### src/rtl/sdram_client.sv
// Host valid/ready to sdram_bus toggle-handshake endpoint: one outstanding transaction,
// one-cycle response pulse, idle refresh hint. Optional one-entry read cache: SDRAM_CLIENT_READ_CACHE_EN.
module sdram_client #(
    parameter int ADDR_BITS           = 22,
    parameter int IDLE_REFRESH_CYCLES = 16
) (
    input  logic                 clk,
    input  logic                 reset,
    input  logic                 host_valid,
    output logic                 host_ready,
    input  logic                 host_we,
    input  logic [ADDR_BITS-1:0] host_addr,
    input  logic [15:0]          host_wdata,
    output logic                 rsp_valid,
    output logic [15:0]          rsp_rdata,
    output logic                 req,
    input  logic                 ack,
    output logic                 we,
    output logic [ADDR_BITS-1:0] address,
    output logic [15:0]          data_write,
    input  logic [15:0]          data_read,
    output logic                 refresh
);

    localparam int CNT_W = $clog2(IDLE_REFRESH_CYCLES + 1);
    localparam logic [CNT_W-1:0] CNT_MAX = CNT_W'(IDLE_REFRESH_CYCLES);

    typedef enum logic [1:0] {SYNC, IDLE, WAIT_ACK} state_t;

    state_t           state, state_n;
    logic             host_ready_n;
    logic [CNT_W-1:0] idle_cnt, idle_cnt_n;
    logic             accept, hit, issue, done;

    assign accept = (state == IDLE) && host_valid && host_ready;
    assign issue  = accept && !hit;
    assign done   = (state == WAIT_ACK) && (ack == req);

`ifdef SDRAM_CLIENT_READ_CACHE_EN
    logic                 cache_vld;
    logic [ADDR_BITS-1:0] cache_tag;
    logic [15:0]          cache_data;

    assign hit = accept && !host_we && cache_vld && (cache_tag == host_addr);

    // Cache is emptied whenever the link resynchronises; writes to the tag update it at accept.
    always_ff @(posedge clk or posedge reset) begin
        if (reset) begin
            cache_vld  <= 1'b0;
            cache_tag  <= '0;
            cache_data <= '0;
        end else if (state == SYNC) begin
            cache_vld <= 1'b0;
        end else if (done && !we) begin
            cache_vld  <= 1'b1;
            cache_tag  <= address;
            cache_data <= data_read;
        end else if (accept && host_we && cache_vld && (cache_tag == host_addr)) begin
            cache_data <= host_wdata;
        end
    end
`else
    assign hit = 1'b0;
`endif

    always_comb begin
        state_n      = state;
        host_ready_n = 1'b0;
        idle_cnt_n   = '0;
        case (state)
            SYNC: begin
                // A toggle left in flight across reset must land before new traffic.
                if (ack == req) begin
                    state_n      = IDLE;
                    host_ready_n = 1'b1;
                end
            end
            IDLE: begin
                host_ready_n = !issue;
                if (issue)
                    state_n = WAIT_ACK;
                if (accept)
                    idle_cnt_n = '0;
                else if (!host_valid)
                    idle_cnt_n = (idle_cnt == CNT_MAX) ? idle_cnt : idle_cnt + 1'b1;
                else
                    idle_cnt_n = idle_cnt;
            end
            WAIT_ACK: begin
                if (done)
                    state_n = IDLE;
            end
            default: state_n = SYNC;
        endcase
    end

    always_ff @(posedge clk or posedge reset) begin
        if (reset) begin
            state      <= SYNC;
            host_ready <= 1'b0;
            idle_cnt   <= '0;
            refresh    <= 1'b0;
            req        <= 1'b0;
            we         <= 1'b0;
            address    <= '0;
            data_write <= '0;
            rsp_valid  <= 1'b0;
            rsp_rdata  <= '0;
        end else begin
            state      <= state_n;
            host_ready <= host_ready_n;
            idle_cnt   <= idle_cnt_n;
            refresh    <= (state_n == IDLE) && (idle_cnt_n == CNT_MAX);
            rsp_valid  <= done || hit;
            if (issue) begin
                req     <= ~req;
                we      <= host_we;
                address <= host_addr;
                if (host_we)
                    data_write <= host_wdata;
            end
            // data_read is live DQ, so it is only meaningful on the matching edge.
            if (done && !we)
                rsp_rdata <= data_read;
`ifdef SDRAM_CLIENT_READ_CACHE_EN
            else if (hit)
                rsp_rdata <= cache_data;
`endif
        end
    end

endmodule

### config.mk
export PLATFORM = asap7
export DESIGN_NAME = sdram_client
export DESIGN_NICKNAME = d
export VERILOG_FILES = /design/src/rtl/sdram_client.sv
export SDC_FILE = /design/constraint.sdc
export NUM_CORES = 1
export LEC_CHECK = 0
export ABC_AREA = 0
export BUFFER_PORTS_ARGS = -buffer_cell BUFx4_ASAP7_75t_R
export CORE_MARGIN = 1.2
export CORE_UTILIZATION = 45
export CORNER = TC
export CTS_CLUSTER_SIZE = 25
export DETAILED_ROUTE_END_ITERATION = 12
export GPL_ROUTABILITY_DRIVEN = 0
export PLACE_DENSITY = 0.75
export SLEW_MARGIN = 20
export SYNTH_ARGS = -nofsm -noshare
export SYNTH_HDL_FRONTEND = slang
export SYNTH_SLANG_ARGS = --single-unit
### constraint.sdc
# times in ps, capacitances in fF
create_clock -name clk -period 434 [get_ports clk]
set_clock_uncertainty 10 [all_clocks]
set_input_delay 21.7 -clock clk [delete_from_list [all_inputs] [get_ports clk]]
set_output_delay 21.7 -clock clk [all_outputs]
set_load 5 [all_outputs]
# After elaboration in Yosys (flattened, before gate mapping)
# Index checks and enable logic that the tools add are counted.
# word_totals
inputBits,59
ff_bits,66
output_inout_bits,59
elab_cells,37
# classes
bitwise,1
muxes,10
n_eq_ne,6
reduce_logical,9
add_sub_neg,1
# op_table
operator,count
$mux W5,4
$eq A5 B5 Y1 const B,2
$mux W2,3
$pmux W2 S3,1
$add A5 B1 Y5 const B,1
$logic_and A1 B1 Y1,5
$eq A2 B1 Y1 const B,2
$eq A2 B2 Y1 const B,1
$logic_not A1 Y1,2
$logic_not A2 Y1,1
$pmux W1 S2,1
$reduce_and A2 Y1,1
$eq A1 B1 Y1,1
$mux W1,1
$not A1 Y1,1

# Logic depth before layout (Yosys ltp)
# Gate-level depths: netlist (run 1).
# depth
ltp_word,7
mapped_depth,7
mapped_depth_nobuf,5

# Worst setup path after synthesis (run 1)
# Ideal clock, no wire load.
# synth_path
path_kind,register to register
from,register state[1]
to,register data_write[10]
required_ps,405.2
t_arrival_ps,221.3
setup_slack_ps,183.9
stages_incl_launch_ff,8
path_cell_list,DFFASRHQNx1 > INVx1 > OR4x1 > OR2x2 > BUFx4f > BUFx6f > NAND2x1 > OA21x2
# synth_between
elab_chain_len,4
# synth_lines
item,line_no,text
"start, declared",30,"state_t state, state_n;"
"start signal, assigned",110,state <= state_n;
$eq A2 B1 Y1,35,assign accept = (state == IDLE) && host_valid && host_ready;
$logic_and A1 B1 Y1 (2 in a row),35,
$reduce_and A2 Y1 (no source line),n/a,
"end signal, assigned",120,data_write <= host_wdata;
"end, declared",20,"output logic [15:0] data_write,"
# No other way between the ends.
# A chain may end at the register's enable or synchronous reset.

# Worst setup path in the final report (run 1)
# layout_path
from,register req
to,register rsp_rdata[2]
# layout_between
elab_chain_len,3
# layout_lines
item,line_no,text
"start, declared",16,"output logic req,"
"start signal, assigned",116,req <= ~req;
$eq A1 B1 Y1,37,assign done = (state == WAIT_ACK) && (ack == req);
$logic_and A1 B1 Y1,37,
$logic_and A1 B1 Y1,123,if (done && !we)
"end signal, assigned",124,rsp_rdata <= data_read;
"end, declared",15,"output logic [15:0] rsp_rdata,"
# No other way between the ends.

==> impl_metrics.env, run 1 <==
export IMPL_ir_drop_uv=4931
export IMPL_path_cells="XOR2x2 > AND3x1 > NAND2x1 > OA21x2"
export IMPL_ys_ff_latch=66
export IMPL_pwr_share_comb=0.541
export IMPL_cts_tree="built"
export IMPL_synth_top_area_cell="DFFASRHQNx1"
export IMPL_routed_via_density=5.425
export IMPL_core_area_sq_um=91.34
export IMPL_fin_crit_sh=0.7347
export IMPL_grt_max_degree=49
export IMPL_grt_overflow=0
export IMPL_ant_nets=0
export IMPL_slowest_stage="AND3x1"
export IMPL_cts_root_buf="BUFx2"
export IMPL_yosys_warnings=1
export IMPL_num_antenna_cells=0
export IMPL_post_cts_resized=0
export IMPL_track_usage=0.08569
export IMPL_cp_top_family="simple AND/OR/NAND/NOR gates"
export IMPL_syn_area_per_cell_sq_um=0.1480
export IMPL_wl_um=1027
export IMPL_p_per_area_mw_per_mm2=14490
export IMPL_setup_viol_count_final=0
export IMPL_crit_buf_inv=0
export IMPL_dr_pass1_iters=2
export IMPL_slew_violations=0
export IMPL_path_clk_slew_ps=36
export IMPL_hpwl_um=670
export IMPL_drive_gt1_frac=0.5417
export IMPL_dieArea_sq_um=147.6
export IMPL_syn_inst=289
export IMPL_critPathRequiredTime_ps=482
export IMPL_fin_crit_ps=318.9
export IMPL_seq_area_frac_synth=0.5851
export IMPL_run_status="completed"
export IMPL_final_cell_count_no_fill=670
export IMPL_numCtsBuffers=9
export IMPL_critical_path_class="reg -> reg"
export IMPL_cts_setup_buffers=0
export IMPL_clk_latency_ps=61
export IMPL_ff2ff_path_depth=4
export IMPL_netlist_area_leader_share=0.5851
export IMPL_synth_area_leaders="DFFASRHQNx1, OA21x2, NAND2x1"
export IMPL_fin_tns_setup_ps=0
export IMPL_avgRoutedWirePerCell_um=1.533
export IMPL_startpoint_type="flop"
export IMPL_p_int_mw=0.6145
export IMPL_start_util=0.4682
export IMPL_place_port_buffers=117
export IMPL_critPathCaptureType="flop"
export IMPL_fmax_mhz=3136
export IMPL_maxCapViolations=0
export IMPL_first_iter_violations=97
export IMPL_vias=3635
export IMPL_worst_r2r_setup_slack_ps=115
export IMPL_area_delta_synth_final_pct=62.60
export IMPL_critPathMaxFanout=18
export IMPL_clockPowerShare=0.116
export IMPL_rows=35
export IMPL_ios=118
export IMPL_syn_area_sq_um=42.76
export IMPL_cp_arrival_ps=366
export IMPL_sequentialPowerShare=0.343
export IMPL_cpPeakStageDelay_ps=74
export IMPL_cts_num_sinks=66
export IMPL_p_leak_nw=52.05
export IMPL_slew_headroom=0.4999
export IMPL_die_h_um=12.15
export IMPL_dp_cells=531
export IMPL_drc=0
export IMPL_die_x_um=12.15
export IMPL_ys_types=21
export IMPL_htreeDepth=3
export IMPL_swShare=0.3900
export IMPL_cp_startpoint="req"
export IMPL_power_switching_mw=0.3929
export IMPL_tightest_slew_ps=160.0
export IMPL_finalHoldViolCount=0
export IMPL_grt_pass1_wl_um=1672
export IMPL_nets=654
export IMPL_clockBufferDepth=2
export IMPL_worstReg2RegEnd="rsp_rdata[2]"
export IMPL_grt_pass1_vias=3692
export IMPL_worstHoldPathType="in -> async"
export IMPL_r2r_start="req"
export IMPL_rsz0062_at_grt="false"
==> cell type report <==
class,count,area [sq um]
multi-input cells,140,13.44
repair buffers,244,21.61
inverters,68,2.989
clock buffers,13,1.312
well taps,70,2.041
flip-flops and latches,66,25.02
fillers,439,21.81
tie cells,66,2.887
clock inverters,3,0.2333
==> placed cells by master (no fill, tap or decap), types with 4 or more instances in the layout <==
| cell | count |
|---|---|
| BUFx4 | 117 |
| BUFx2 | 133 |
| NAND2x1 | 42 |
| AO21x1 | 18 |
| TIEHIx1 | 66 |
| OA21x2 | 56 |
| AND3x1 | 5 |
| INVx1 | 67 |
| OR3x1 | 4 |
| DFFASRHQNx1 | 66 |
==> repair_timing <==
action / 4_1_cts / 5_1_grt
hold buffers: 110 / 13
setup endpoints to repair: 0 / 0
endpoints found under the hold margin: 77 / 14
==> power by group through the flow <==
stage                     clock, mW  combinational [mW]  sequential, mW
after floorplan                   0               0.376           0.338
after global placement            0               0.519           0.349
after detailed placement          0               0.525           0.350
after CTS                     0.118               0.543           0.344
after global routing          0.123               0.567           0.350
final                         0.117               0.545           0.345
==> Yosys cell counts <==
cell type and number:
DFFASRHQNx1 66, INVx1 68, OR4x1 2, OA21x2 56, NAND2x1 42, OAI21x1 2
OR2x2 2, AND3x1 5, BUFx3 5, OR3x1 4, AO21x1 18, BUFx4f 1
AND4x1 1, OA211x2 2, BUFx6f 2, NOR2x1 2, BUFx2 6, AND2x2 1
TIEHIx1 1, XOR2x2 1, XNOR2x2 2
==> per-stage QoR <==
step	hold WS [ps]	setup WS [ps]	total power, mW	cell area [sq um]	util
2_1_floorplan	22.37	183.9	0.7142	45.61	-
3_3_place_gp	46.31	124.4	0.8686	58.50	0.6404
3_5_place_dp	41.56	120.6	0.8748	59.02	0.6461
4_1_cts	-25.35	115.4	1.005	68.58	0.7508
5_1_grt	0.3872	99.43	1.041	69.53	0.7612
6_report	4.153	115.1	1.007	69.53	0.7612
==> registers in the layout (all words and copies together), names as in the netlist <==
register / count
state: 2
idle_cnt: 5
data_write: 16
address: 22
req: 1
host_ready: 1
we: 1
rsp_rdata: 16
refresh: 1
rsp_valid: 1
==> routing by layer <==
metal / track usage / up-vias / routed length [um]
M6: 0 / 0 / 0
M1: - / 1428 / -
M5: 0.03970 / 0 / 67
M2: 0.1801 / 1890 / 360
M7: 0 / - / 0
M4: 0.03451 / 68 / 111
M3: 0.1684 / 249 / 487
==> cells by family after synthesis <==
| group | synth area share |
|---|---|
| xor+xnor | 0.01125 |
| simple gates | 0.1217 |
| other cells | 0.001023 |
| buf+inv | 0.09956 |
| compound gates | 0.1814 |
| flops | 0.5851 |
==> worst register-to-register path, stage delays in order (launching register included) <==
cell and delay, ps:
DFFASRHQNx1 68, XOR2x2 41, AND3x1 75, NAND2x1 76, OA21x2 46
==> worst max-delay path by stage <==
| stage | depth (start not counted) | slack (ps) | endpoint |
|---|---|---|---|
| after floorplan | 7 | 184 | data_write[10] |
| after global placement | 4 | 124 | rsp_rdata[6] |
| after detailed placement | 4 | 121 | rsp_rdata[9] |
| after CTS | 4 | 115 | rsp_rdata[14] |
| after global routing | 4 | 99 | rsp_rdata[14] |
| final | 4 | 115 | rsp_rdata[2] |
(Power assumes the default switching activity.)
==> run 2, diff against run 1 <==
==> constraint.sdc (replaced) <==
# times in ps, capacitances in fF
create_clock -name clk -period 320 [get_ports clk]
set_clock_uncertainty 10 [all_clocks]
set_input_delay 16 -clock clk [delete_from_list [all_inputs] [get_ports clk]]
set_output_delay 16 -clock clk [all_outputs]
set_load 5 [all_outputs]
==> impl_metrics.env, run 2 (synthesized netlist as in run 1, its figures left out) <==
export IMPL_wl_m4_um=96
export IMPL_dieArea_sq_um=147.6
export IMPL_pwr_share_comb=0.554
export IMPL_critical_path_class="reg -> reg"
export IMPL_clk_latency_ps=61
export IMPL_p_int_mw=0.8753
export IMPL_hpwl_um=675.2
export IMPL_grt_max_degree=49
export IMPL_hold_path_cell_count=4
export IMPL_critPathRequiredTime_ps=357
export IMPL_drive_gt1_frac=0.5669
export IMPL_fin_crit_sh=0.9444
export IMPL_first_iter_violations=92
export IMPL_nets=689
export IMPL_tightest_slew_ps=147.9
export IMPL_critPathMaxFanout=32
export IMPL_maxCapViolations=0
export IMPL_area_delta_synth_final_pct=68.29
export IMPL_cts_root_buf="BUFx2"
export IMPL_slew_violations=0
export IMPL_startpoint_type="flop"
export IMPL_clockPowerShare=0.119
export IMPL_wl_m3_um=563
export IMPL_clockBufferDepth=2
export IMPL_routed_via_density=5.478
export IMPL_ir_drop_uv=6574
export IMPL_slew_headroom=0.5379
export IMPL_cts_hold_fix_buffers=110
export IMPL_wl_um=1118
export IMPL_avgRoutedWirePerCell_um=1.586
export IMPL_cp_arrival_ps=339
export IMPL_p_leak_nw=54.44
export IMPL_finalHoldViolCount=0
export IMPL_dr_pass1_iters=3
export IMPL_grt_pass1_vias=3634
export IMPL_htreeDepth=3
export IMPL_place_port_buffers=117
export IMPL_largest_registers="address (22), data_write (16), rsp_rdata (16)"
export IMPL_grt_overflow=0
export IMPL_core_area_sq_um=91.34
export IMPL_sequentialPowerShare=0.327
export IMPL_worst_hold_path_endpoint="data_write[13]"
export IMPL_r2r_start="state[1]"
export IMPL_critPathCaptureType="flop"
export IMPL_fin_hold_ws_ps=6.030
export IMPL_cp_startpoint="state[1]"
export IMPL_numCtsBuffers=9
export IMPL_fin_tns_setup_ps=0
export IMPL_worstHoldPathType="in -> reg"
export IMPL_die_h_um=12.15
export IMPL_run_status="completed"
export IMPL_p_per_area_mw_per_mm2=19670
export IMPL_vias=3862
export IMPL_ios=118
export IMPL_drc=0
export IMPL_ff2ff_path_depth=6
export IMPL_final_common_cell="BUFx2"
export IMPL_die_x_um=12.15
export IMPL_worstReg2RegEnd="data_write[7]"
export IMPL_worst_r2r_setup_slack_ps=18
export IMPL_cts_num_sinks=66
export IMPL_ant_nets=0
export IMPL_rows=35
export IMPL_post_cts_resized=0
export IMPL_wl_m2_um=382
export IMPL_path_clk_slew_ps=30
export IMPL_largest_reg_flops=22
export IMPL_fmax_mhz=3309
export IMPL_cts_tree="built"
export IMPL_top_register="address"
export IMPL_power_switching_mw=0.5400
export IMPL_start_util=0.4682
export IMPL_grt_pass1_wl_um=1660
export IMPL_final_cell_mix="BUFx2, BUFx4, INVx1"
export IMPL_rsz0062_at_grt="false"
export IMPL_num_antenna_cells=0
export IMPL_hp_start="host_wdata[13]"
export IMPL_setup_viol_count_final=0
export IMPL_fin_crit_ps=302.2
export IMPL_swShare=0.3815
export IMPL_track_usage=0.08632
export IMPL_cts_setup_buffers=0
## run 2: cell count changes in the layout (fill, tap and decap cells not counted)
| cell | previous run | this run |
|---|---|---|
| BUFx12f | 2 | 0 |
| BUFx10 | 2 | 4 |
| BUFx2 | 133 | 170 |
| INVx4 | 1 | 0 |
| INVx3 | 2 | 0 |
| BUFx3 | 2 | 3 |
## run 2: per-stage QoR
stage	util	power (mW)	cells	area, sq um	setup slack (ps)
after floorplan	-	0.9686	354	45.61	69.87
after global placement	0.6436	1.181	531	58.79	50.28
final	0.7879	1.415	705	71.97	17.78
after global routing	0.7879	1.461	705	71.97	9.937
after CTS	0.7496	1.397	657	68.47	25.49
after detailed placement	0.6436	1.189	531	58.79	44.95
## run 2: how the worst max path moves through the flow
stage	end	slack (ps)
6_report	data_write[7]	18
4_1_cts	data_write[7]	25
3_3_place_gp	data_write[8]	50
2_1_floorplan	data_write[10]	70
3_5_place_dp	data_write[7]	45
5_1_grt	address[15]	10
## run 2: final cells by class
| class | instances | area (sq um) |
|---|---|---|
| flip-flops and latches | 66 | 25.02 |
| repair buffers | 279 | 23.93 |
| fillers | 428 | 19.38 |
| multi-input cells | 140 | 13.44 |
| inverters | 68 | 2.989 |
| tie cells | 66 | 2.887 |
| well taps | 70 | 2.041 |
| clock buffers | 16 | 1.662 |
## run 2: routing by layer
metal  global-route usage  part of all wire  vias to the layer above
M7                      0                 0                        -
M6                      0                 0                        0
M5                0.04522             0.067                        0
M4                0.03157             0.086                       72
M3                 0.1690              0.50                      255
M2                 0.1806              0.34                     2037
M1                      -                 -                     1498
## run 2: critical path, stage by stage (launching register included)
cell and delay [ps]:
DFFASRHQNx1 70, INVx1 16, OR4x1 38, OR2x2 67
NAND2x1 32, OA21x2 27, BUFx2 19
## run 2: power by group through the flow
stage                     sequential [mW]  clock, mW  combinational (mW)
final                               0.463      0.168               0.784
after global routing                0.469      0.177               0.815
after CTS                           0.461      0.170               0.766
after detailed placement            0.468          0               0.721
after global placement              0.468          0               0.713
after floorplan                     0.459          0               0.510
==> run 3, diff against run 2 <==
--- a/config.mk
+++ b/config.mk
@@ -8,12 +8,12 @@
 export ABC_AREA = 0
 export BUFFER_PORTS_ARGS = -buffer_cell BUFx4_ASAP7_75t_R
 export CORE_MARGIN = 1.2
-export CORE_UTILIZATION = 45
+export CORE_UTILIZATION = 30
 export CORNER = TC
 export CTS_CLUSTER_SIZE = 25
 export DETAILED_ROUTE_END_ITERATION = 12
 export GPL_ROUTABILITY_DRIVEN = 0
-export PLACE_DENSITY = 0.75
+export PLACE_DENSITY = 0.56
 export SLEW_MARGIN = 20
 export SYNTH_ARGS = -nofsm -noshare
 export SYNTH_HDL_FRONTEND = slang
==> impl_metrics.env, run 3 (synthesized netlist as in run 1, its figures left out) <==
export IMPL_seq_area_sq_um=25.02
export IMPL_cts_root_buf="BUFx4"
export IMPL_path_clk_slew_ps=22
export IMPL_avgRoutedWirePerCell_um=1.431
export IMPL_place_port_buffers=117
export IMPL_final_cell_count_no_fill=678
export IMPL_rsz0062_at_grt="false"
export IMPL_worstHoldPathType="in -> reg"
export IMPL_num_antenna_cells=0
export IMPL_cp_arrival_ps=296
export IMPL_pwr_share_comb=0.533
export IMPL_fin_crit_sh=0.8209
export IMPL_wl_um=970
export IMPL_area_delta_synth_final_pct=63.08
export IMPL_maxCapViolations=0
export IMPL_run_status="completed"
export IMPL_hpwl_um=688.8
export IMPL_dp_cells=548
export IMPL_setup_slack_ps=57.30
export IMPL_numCtsBuffers=9
export IMPL_swShare=0.3721
export IMPL_fmax_mhz=3807
export IMPL_final_cell_mix="BUFx4, BUFx2, INVx1"
export IMPL_slew_violations=0
export IMPL_p_int_mw=0.8784
export IMPL_post_place_ws_ps=66.67
export IMPL_die_h_um=14.34
export IMPL_clk_latency_ps=61
export IMPL_slowest_stage="DFFASRHQNx1"
export IMPL_fin_crit_ps=262.7
export IMPL_tightest_slew_ps=138.9
export IMPL_drc=0
export IMPL_sequentialPowerShare=0.329
export IMPL_p_per_area_mw_per_mm2=20060
export IMPL_first_iter_violations=101
export IMPL_critPathRequiredTime_ps=354
export IMPL_largest_registers="address (22), data_write (16), rsp_rdata (16)"
export IMPL_start_util=0.3100
export IMPL_power_mw=1.399
export IMPL_critPathCaptureType="flop"
export IMPL_nets=647
export IMPL_grt_max_degree=49
export IMPL_clockPowerShare=0.139
export IMPL_rows=43
export IMPL_critPathMaxFanout=48
export IMPL_core_area_sq_um=137.9
export IMPL_ir_drop_uv=4992
export IMPL_path_cells="INVx1 > OR4x1 > BUFx6f > NAND2x1 > OA21x2"
export IMPL_clockBufferDepth=2
export IMPL_critical_path_class="reg -> reg"
export IMPL_cts_num_sinks=66
export IMPL_ios=118
export IMPL_finalHoldViolCount=0
export IMPL_dieArea_sq_um=205.6
export IMPL_p_leak_nw=52.39
export IMPL_drive_gt1_frac=0.5355
export IMPL_grt_overflow=0
export IMPL_dr_pass1_iters=4
export IMPL_power_switching_mw=0.5206
export IMPL_htreeDepth=3
export IMPL_track_usage=0.05930
export IMPL_die_x_um=14.34
export IMPL_grt_pass1_wl_um=1607
export IMPL_grt_pass1_vias=3474
export IMPL_setup_viol_count_final=0
export IMPL_fin_tns_setup_ps=0
export IMPL_startpoint_type="flop"
export IMPL_crit_buf_inv=2
export IMPL_multiInputGateArea_sq_um=13.44
export IMPL_largest_reg_flops=22
export IMPL_routed_via_density=5.341
export IMPL_cts_tree="built"
export IMPL_fillCellCount=699
export IMPL_slew_headroom=0.5659
export IMPL_ant_nets=0
export IMPL_cpPeakStageDelay_ps=67
export IMPL_final_common_cell="BUFx4"
export IMPL_vias=3621
export IMPL_cp_top_family="simple AND/OR/NAND/NOR gates"
export IMPL_top_register="address"
## run 3: changes by cell type in the layout (fill, tap and decap cells not counted), sizes merged
cell,before,now
BUF,295,252
## run 3: final timing paths
check                          startpoint        endpoint  slack, ps  cells past startpoint
max in group asynchronous           reset     address[17]        182                      5
hold reg to reg            data_write[13]  data_write[13]         60                      2
min in group asynchronous           reset    rsp_rdata[5]         10                      4
setup / recovery                 state[1]     address[17]         57                      5
setup reg to reg                 state[1]     address[17]         57                      5
hold / removal              host_addr[11]     address[11]          7                      4
## run 3: worst min-delay path, stage by stage
cell    delay [ps]
BUFx2           15
BUFx4           24
BUFx2           18
OA21x2          22
## run 3: what timing repair did
action,4_1_cts,5_1_grt
gates resized for setup,0,0
endpoints found under the hold margin,89,2
endpoints found under the setup margin,0,0
hold buffers,114,1
setup buffers,0,0
## run 3: metal layers
layer | routed length, um | up-vias | track usage
M7 | 0 | - | 0
M6 | 0 | 0 | 0
M5 | 56 | 0 | 0.02709
M4 | 102 | 64 | 0.03203
M3 | 426 | 194 | 0.1058
M2 | 384 | 1950 | 0.1294
M1 | - | 1413 | -
## run 3: per-stage QoR
stage               hold WS [ps]  instance area [sq um]    util
CTS                       -3.589                  69.66  0.5051
detailed placement         40.73                  59.40  0.4307
finish                     6.591                  69.74  0.5056
global placement           40.57                  59.40  0.4307
floorplan                  16.67                  45.61       -
global route               2.359                  69.74  0.5056
## run 3: power by group through the flow
stage | combinational (mW) | clock [mW] | sequential, mW
final | 0.745 | 0.194 | 0.460
after global routing | 0.777 | 0.206 | 0.466
after global placement | 0.723 | 0 | 0.466
after detailed placement | 0.726 | 0 | 0.466
after CTS | 0.750 | 0.199 | 0.460
after floorplan | 0.510 | 0 | 0.459
## run 3: layout make-up
class / instances / share of cell area
Timing Repair Buffer: 237 / 0.3002
Tap cell: 86 / 0.03596
Inverter: 68 / 0.04286
Clock buffer: 15 / 0.02802
Tie cell: 66 / 0.04140
Multi-Input combinational cell: 140 / 0.1928
Sequential cell: 66 / 0.3588
